==> config.mk <==
export PLATFORM = ihp-sg13g2
export DESIGN_NAME = coin_acceptor
export DESIGN_NICKNAME = d
export VERILOG_FILES = /design/src/rtl/vending_pkg.sv /design/src/rtl/coin_debounce.sv /design/src/rtl/coin_acceptor.sv
export SDC_FILE = /design/constraint.sdc
export NUM_CORES = 1
export LEC_CHECK = 0
export ABC_CLOCK_PERIOD_IN_PS = 2600
export BUFFER_PORTS_ARGS = -buffer_cell sg13g2_buf_2
export CAP_MARGIN = 20
export CORE_MARGIN = 24
export CORE_UTILIZATION = 62
export CTS_CLUSTER_DIAMETER = 40
export CTS_CLUSTER_SIZE = 4
export DETAILED_ROUTE_END_ITERATION = 10
export GPL_ROUTABILITY_DRIVEN = 1
export PLACE_DENSITY_LB_ADDON = 0.25
export SLEW_MARGIN = 0
export SYNTH_ARGS = -nofsm -noshare
export SYNTH_HDL_FRONTEND = slang
export SYNTH_SLANG_ARGS = --single-unit
==> constraint.sdc <==
create_clock -name clk -period 2.6 [get_ports clk]
set_clock_uncertainty 0.05 [all_clocks]
set_input_delay 0.13 -clock clk [delete_from_list [all_inputs] [get_ports clk]]
set_output_delay 0.13 -clock clk [all_outputs]
set_load 0.05 [all_outputs]
==> src/rtl/vending_pkg.sv <==
// Coin codes and output-FSM state encoding shared by the coin acceptor
// and the vending FSM downstream of it.
package vending_pkg;

    localparam logic [1:0] COIN_NONE = 2'b00;
    localparam logic [1:0] COIN_5    = 2'b01;
    localparam logic [1:0] COIN_10   = 2'b10;

    typedef enum logic [1:0] {
        ST_IDLE = 2'd0,
        ST_EMIT = 2'd1,
        ST_GAP  = 2'd2
    } out_state_t;

    function automatic logic [1:0] coin_code(input logic is10);
        return is10 ? COIN_10 : COIN_5;
    endfunction

endpackage

==> src/rtl/coin_debounce.sv <==
// One coin-sensor channel: two-flop synchroniser, consecutive-sample
// debouncer and a registered rising-edge event (one pulse per coin).
module coin_debounce
    import vending_pkg::*;
#(
    parameter int DEBOUNCE_CYCLES = 8
) (
    input  logic clk,
    input  logic rst,
    input  logic raw_i,
    output logic rise_o
);

    localparam int CW = $clog2(DEBOUNCE_CYCLES + 1);

    logic          sync1_q, sync2_q;
    logic          level_q, level_d;
    logic          rise_q, rise_d;
    logic [CW-1:0] cnt_q, cnt_d;

    always_comb begin
        level_d = level_q;
        rise_d  = 1'b0;
        cnt_d   = '0;
        if (sync2_q != level_q) begin
            // this differing sample is the DEBOUNCE_CYCLES-th in a row
            if (cnt_q == CW'(DEBOUNCE_CYCLES - 1)) begin
                level_d = ~level_q;
                rise_d  = ~level_q;
            end else begin
                cnt_d = cnt_q + CW'(1);
            end
        end
    end

    // level resets high so a sensor stuck high through reset never counts as a coin
    always_ff @(posedge clk) begin
        if (rst) begin
            sync1_q <= 1'b0;
            sync2_q <= 1'b0;
            level_q <= 1'b1;
            cnt_q   <= '0;
            rise_q  <= 1'b0;
        end else begin
            sync1_q <= raw_i;
            sync2_q <= sync1_q;
            level_q <= level_d;
            cnt_q   <= cnt_d;
            rise_q  <= rise_d;
        end
    end

    assign rise_o = rise_q;

endmodule

==> src/rtl/coin_acceptor.sv <==
// Coin front end: debounced Rs5/Rs10 events -> coin FIFO -> one-cycle codes with idle gap.
// Define COIN_ACCEPTOR_TALLY_EN to add the tally5/tally10 emitted-coin counters.
module coin_acceptor
    import vending_pkg::*;
#(
    parameter int DEBOUNCE_CYCLES = 8,
    parameter int FIFO_DEPTH      = 4,
    parameter int GAP_CYCLES      = 1
) (
    input  logic                          clk,
    input  logic                          rst,
    input  logic                          coin5_raw,
    input  logic                          coin10_raw,
    input  logic                          accept_en,
    output logic [1:0]                    in,
    output logic                          reject,
    output logic                          overflow,
`ifdef COIN_ACCEPTOR_TALLY_EN
    output logic [15:0]                   tally5,
    output logic [15:0]                   tally10,
`endif
    output logic [$clog2(FIFO_DEPTH):0]   fifo_count
);

    localparam int AW   = $clog2(FIFO_DEPTH);
    localparam int CNTW = AW + 1;
    localparam int GW   = $clog2(GAP_CYCLES + 1);

    logic ev5, ev10;

    coin_debounce #(.DEBOUNCE_CYCLES(DEBOUNCE_CYCLES)) u_deb5 (
        .clk    (clk),
        .rst    (rst),
        .raw_i  (coin5_raw),
        .rise_o (ev5)
    );

    coin_debounce #(.DEBOUNCE_CYCLES(DEBOUNCE_CYCLES)) u_deb10 (
        .clk    (clk),
        .rst    (rst),
        .raw_i  (coin10_raw),
        .rise_o (ev10)
    );

    logic [FIFO_DEPTH-1:0] mem_q;
    logic [AW-1:0]         wr_q, rd_q;
    logic [CNTW-1:0]       count_q;
    logic                  reject_q, overflow_q;
    out_state_t            state_q;
    logic [1:0]            in_q;
    logic [GW-1:0]         gap_q;

    logic can_leave, pop, single, jam, full_after_pop, push, drop;

    // The last GAP cycle may pop directly so back-to-back coins are 1+GAP_CYCLES apart.
    always_comb begin
        can_leave      = (state_q == ST_IDLE) || ((state_q == ST_GAP) && (gap_q == '0));
        pop            = can_leave && (count_q != '0) && accept_en;
        single         = ev5 ^ ev10;
        jam            = ev5 & ev10;
        full_after_pop = (count_q == CNTW'(FIFO_DEPTH)) && !pop;
        push           = single && !full_after_pop;
        drop           = single && full_after_pop;
    end

    always_ff @(posedge clk) begin
        if (rst) begin
            mem_q      <= '0;
            wr_q       <= '0;
            rd_q       <= '0;
            count_q    <= '0;
            reject_q   <= 1'b0;
            overflow_q <= 1'b0;
        end else begin
            if (push) begin
                mem_q[wr_q] <= ev10;
                wr_q        <= wr_q + AW'(1);
            end
            if (pop) begin
                rd_q <= rd_q + AW'(1);
            end
            count_q    <= count_q + CNTW'(push) - CNTW'(pop);
            reject_q   <= jam | drop;
            overflow_q <= overflow_q | drop;
        end
    end

    always_ff @(posedge clk) begin
        if (rst) begin
            state_q <= ST_IDLE;
            in_q    <= COIN_NONE;
            gap_q   <= '0;
        end else begin
            case (state_q)
                ST_IDLE: begin
                    if (pop) begin
                        in_q    <= coin_code(mem_q[rd_q]);
                        state_q <= ST_EMIT;
                    end
                end
                ST_EMIT: begin
                    in_q    <= COIN_NONE;
                    gap_q   <= GW'(GAP_CYCLES - 1);
                    state_q <= ST_GAP;
                end
                ST_GAP: begin
                    if (gap_q == '0) begin
                        if (pop) begin
                            in_q    <= coin_code(mem_q[rd_q]);
                            state_q <= ST_EMIT;
                        end else begin
                            state_q <= ST_IDLE;
                        end
                    end else begin
                        gap_q <= gap_q - GW'(1);
                    end
                end
                default: begin
                    in_q    <= COIN_NONE;
                    state_q <= ST_IDLE;
                end
            endcase
        end
    end

`ifdef COIN_ACCEPTOR_TALLY_EN
    logic [15:0] tally5_q, tally10_q;

    always_ff @(posedge clk) begin
        if (rst) begin
            tally5_q  <= '0;
            tally10_q <= '0;
        end else if (state_q == ST_EMIT) begin
            if (in_q == COIN_5) begin
                tally5_q <= tally5_q + 16'd1;
            end else if (in_q == COIN_10) begin
                tally10_q <= tally10_q + 16'd1;
            end
        end
    end

    assign tally5  = tally5_q;
    assign tally10 = tally10_q;
`endif

    assign in         = in_q;
    assign reject     = reject_q;
    assign overflow   = overflow_q;
    assign fifo_count = count_q;

endmodule

==> run metrics <==
Worst Hold Endpoint=state_q[0]; largest area contributor in the netlist=dfrbpq_1; CTS tree=built; Psw=0.000124 W; Synth top cells by count=dfrbpq_1, nor2_1, nor2b_1; drt pass-1 iters=4; Fin. Hold Viols=0; Max Cap Viol=0; clk slew on worst S/H paths=50 ps; worst slack at placement=1430 ps; count leader, synth=dfrbpq_1; outcome=finished clean; DRT iter0 DRCs=90; fin crit period=1200 ps; nets=203; wire length per cell=19.8 um; final worst path period share=0.462; largest net degree at the start of global routing=9; Syn-to-layout area delta=17.2%; CTS max path bufs=2; DR vias=1088; # port buffers=11; Post-Place Cells=184; Max Fanout on Critical Path=8; Synth Cell Area=2690 sq um; syn avg cell area=19.0 sq um; CP endpoint kind=flip-flop; clock power share=0.196; setup TNS=0 ps; Req. time, crit path=2640 ps; synth warn=1; Gate Count Post-Synth=141; Max Slew Vio Count=0; Worst Path Arrival=1240 ps; GRT overflow=0; Hold Crit Class=input port to flip-flop; hold slack=120 ps; Worst VDD drop=2.25 mV; Worst R2R Path Depth=4; Die W=114 um; DRT Wirelength=3890 um; share of the synthesized area in the top cell type=0.584; Static Leakage=66.3 nW; DR DRC count=0; Metal3 wire len=1440 um; #FFs+latches synth=32; Top Layer Used=Metal4; fin area=3150 sq um; sw frac=0.142; Reg power frac=0.772; Row Count=16; Vias per Instance=5.55; CORE AREA=3980 sq um; root buf cell=buf_2; Final WS setup=1400 ps; share of layout cells above drive strength 1=0.112; max-fanout violation count=0; first-pass GRT wire length=6660 um; power per cell area=278 nW/um^2; initial antenna violation count=0; vias in the first global route=1108; Comb pwr share=0.032; htree depth=3; post-CTS setup buffer count=0; final setup fails=0; worst hold path depth=3; max_slew headroom=0.868; wl on Metal2=2240 um; Crit Reg-Reg Startpoint=u_deb5.rise_o; DP Wirelength=3010 um; CTS Buf Count=9; final std cells w/o fill=196; Hold Path Origin=accept_en; overall routing resource usage=0.0474; Primary FF master, synth=dfrbpq_1; Startpoint Class=flip-flop; Initial Utilization=0.675; Achievable Freq=832 MHz; reg-to-reg slack, setup=1400 ps; io pins=12; sequential area share after synthesis=0.584; kind of critical path=flip-flop to flip-flop; synth unique cells=23; cts repair resizes=0; Tapcells=0; Die Y=114 um; placed inst area=3020 sq um; Clock Latency Late Sink=230 ps; GP Congestion=0.448; die area=13000 sq um; Metal4 WL=207 um; CTS Sinks=32; RSZ-0062 raised after global routing=false; reg2reg end=fifo_count[1]; post-route antenna net violation count=0; top cells by area, synth=dfrbpq_1, nor2_1, mux2_1; worst-margin pin slew=330 ps; P_int=0.000749 W; # diodes=0
==> per-layer routing <==
| layer | track usage | up-vias |
|---|---|---|
| Metal5 | 0 | - |
| Metal2 | 0.135 | 466 |
| Metal1 | - | 594 |
| Metal4 | 0 | 0 |
| Metal3 | 0.0635 | 28 |
==> kinds of logic (layout without fill, tap and decap cells) <==
logic type      count (synthesis)  count (layout)  share of synthesized area
mux                             7               7                     0.0547
compound gates                 12              12                     0.0446
other cells                     1              32                    0.00270
xor+xnor                        8               8                     0.0432
buf+inv                         7              31                     0.0162
flops                          32              32                      0.584
simple gates                   74              74                      0.255
==> layout by cell type (no fill, tap or decap), types with 3 or more instances in the layout <==
cell type	netlist	layout
a21o_1	3	3
a21oi_1	6	6
buf_1	3	4
buf_2	0	20
dfrbpq_1	32	32
dlygate4sd3_1	0	3
inv_1	4	4
mux2_1	6	6
nand2_1	10	10
nand2b_1	6	6
nand3_1	7	7
nand3b_1	3	3
nand4_1	5	5
nor2_1	15	15
nor2b_1	12	12
nor3_1	4	4
nor4_1	7	7
o21ai_1	3	3
tiehi	1	32
xnor2_1	4	4
xor2_1	4	4
==> worst max-delay path by stage <==
stage / startpoint / cells past startpoint / slack [ps] / to
after floorplan: fifo_count[2] / 4 / 1500 / mem_q[0]
after global placement: u_deb10.rise_o / 4 / 1500 / fifo_count[2]
after detailed placement: u_deb5.rise_o / 4 / 1430 / fifo_count[1]
after CTS: u_deb5.rise_o / 4 / 1410 / fifo_count[1]
after global routing: u_deb10.rise_o / 4 / 1280 / fifo_count[1]
final: u_deb5.rise_o / 4 / 1400 / fifo_count[1]
==> registers in the layout, summed over array words and instances, names as in the netlist, 2 cells and up <==
register	flops
u_deb10.cnt_q	4
in	2
u_deb5.cnt_q	4
mem_q	4
rd_q	2
fifo_count	3
wr_q	2
==> power groups by stage <==
stage / clock network, W / logic, W / registers, W
floorplan: 0 / 0.0000189 / 0.000683
global placement: 0 / 0.0000233 / 0.000684
detailed placement: 0 / 0.0000247 / 0.000684
CTS: 0.000177 / 0.0000275 / 0.000674
global route: 0.000195 / 0.0000325 / 0.000674
finish: 0.000171 / 0.0000284 / 0.000674
==> repair_timing <==
item                                    in CTS  in global routing
hold buffers                                 3                  0
endpoints found under the hold margin        3                  0
endpoints found under the setup margin       0                  0
==> area by class of cell <==
class                      count  area, sq um
clock buffer                   9         81.6
sequential                    32         1570
multi-input combinational    101         1070
timing repair buffer          18          178
tie                           32          232
fill                         163          829
inverter                       4         21.8
==> metrics by stage <==
stage / total power, W / util
after floorplan: 0.000702 / -
after global placement: 0.000707 / 0.759
after detailed placement: 0.000709 / 0.759
after CTS: 0.000879 / 0.792
after global routing: 0.000901 / 0.792
final: 0.000874 / 0.792
==> critical path: stages (launching register included) <==
cell	delay (ps)
dfrbpq_1	230
xor2_1	290
nand3_1	260
a21o_1	160
a21oi_1	80
(Power assumes the default switching activity.)
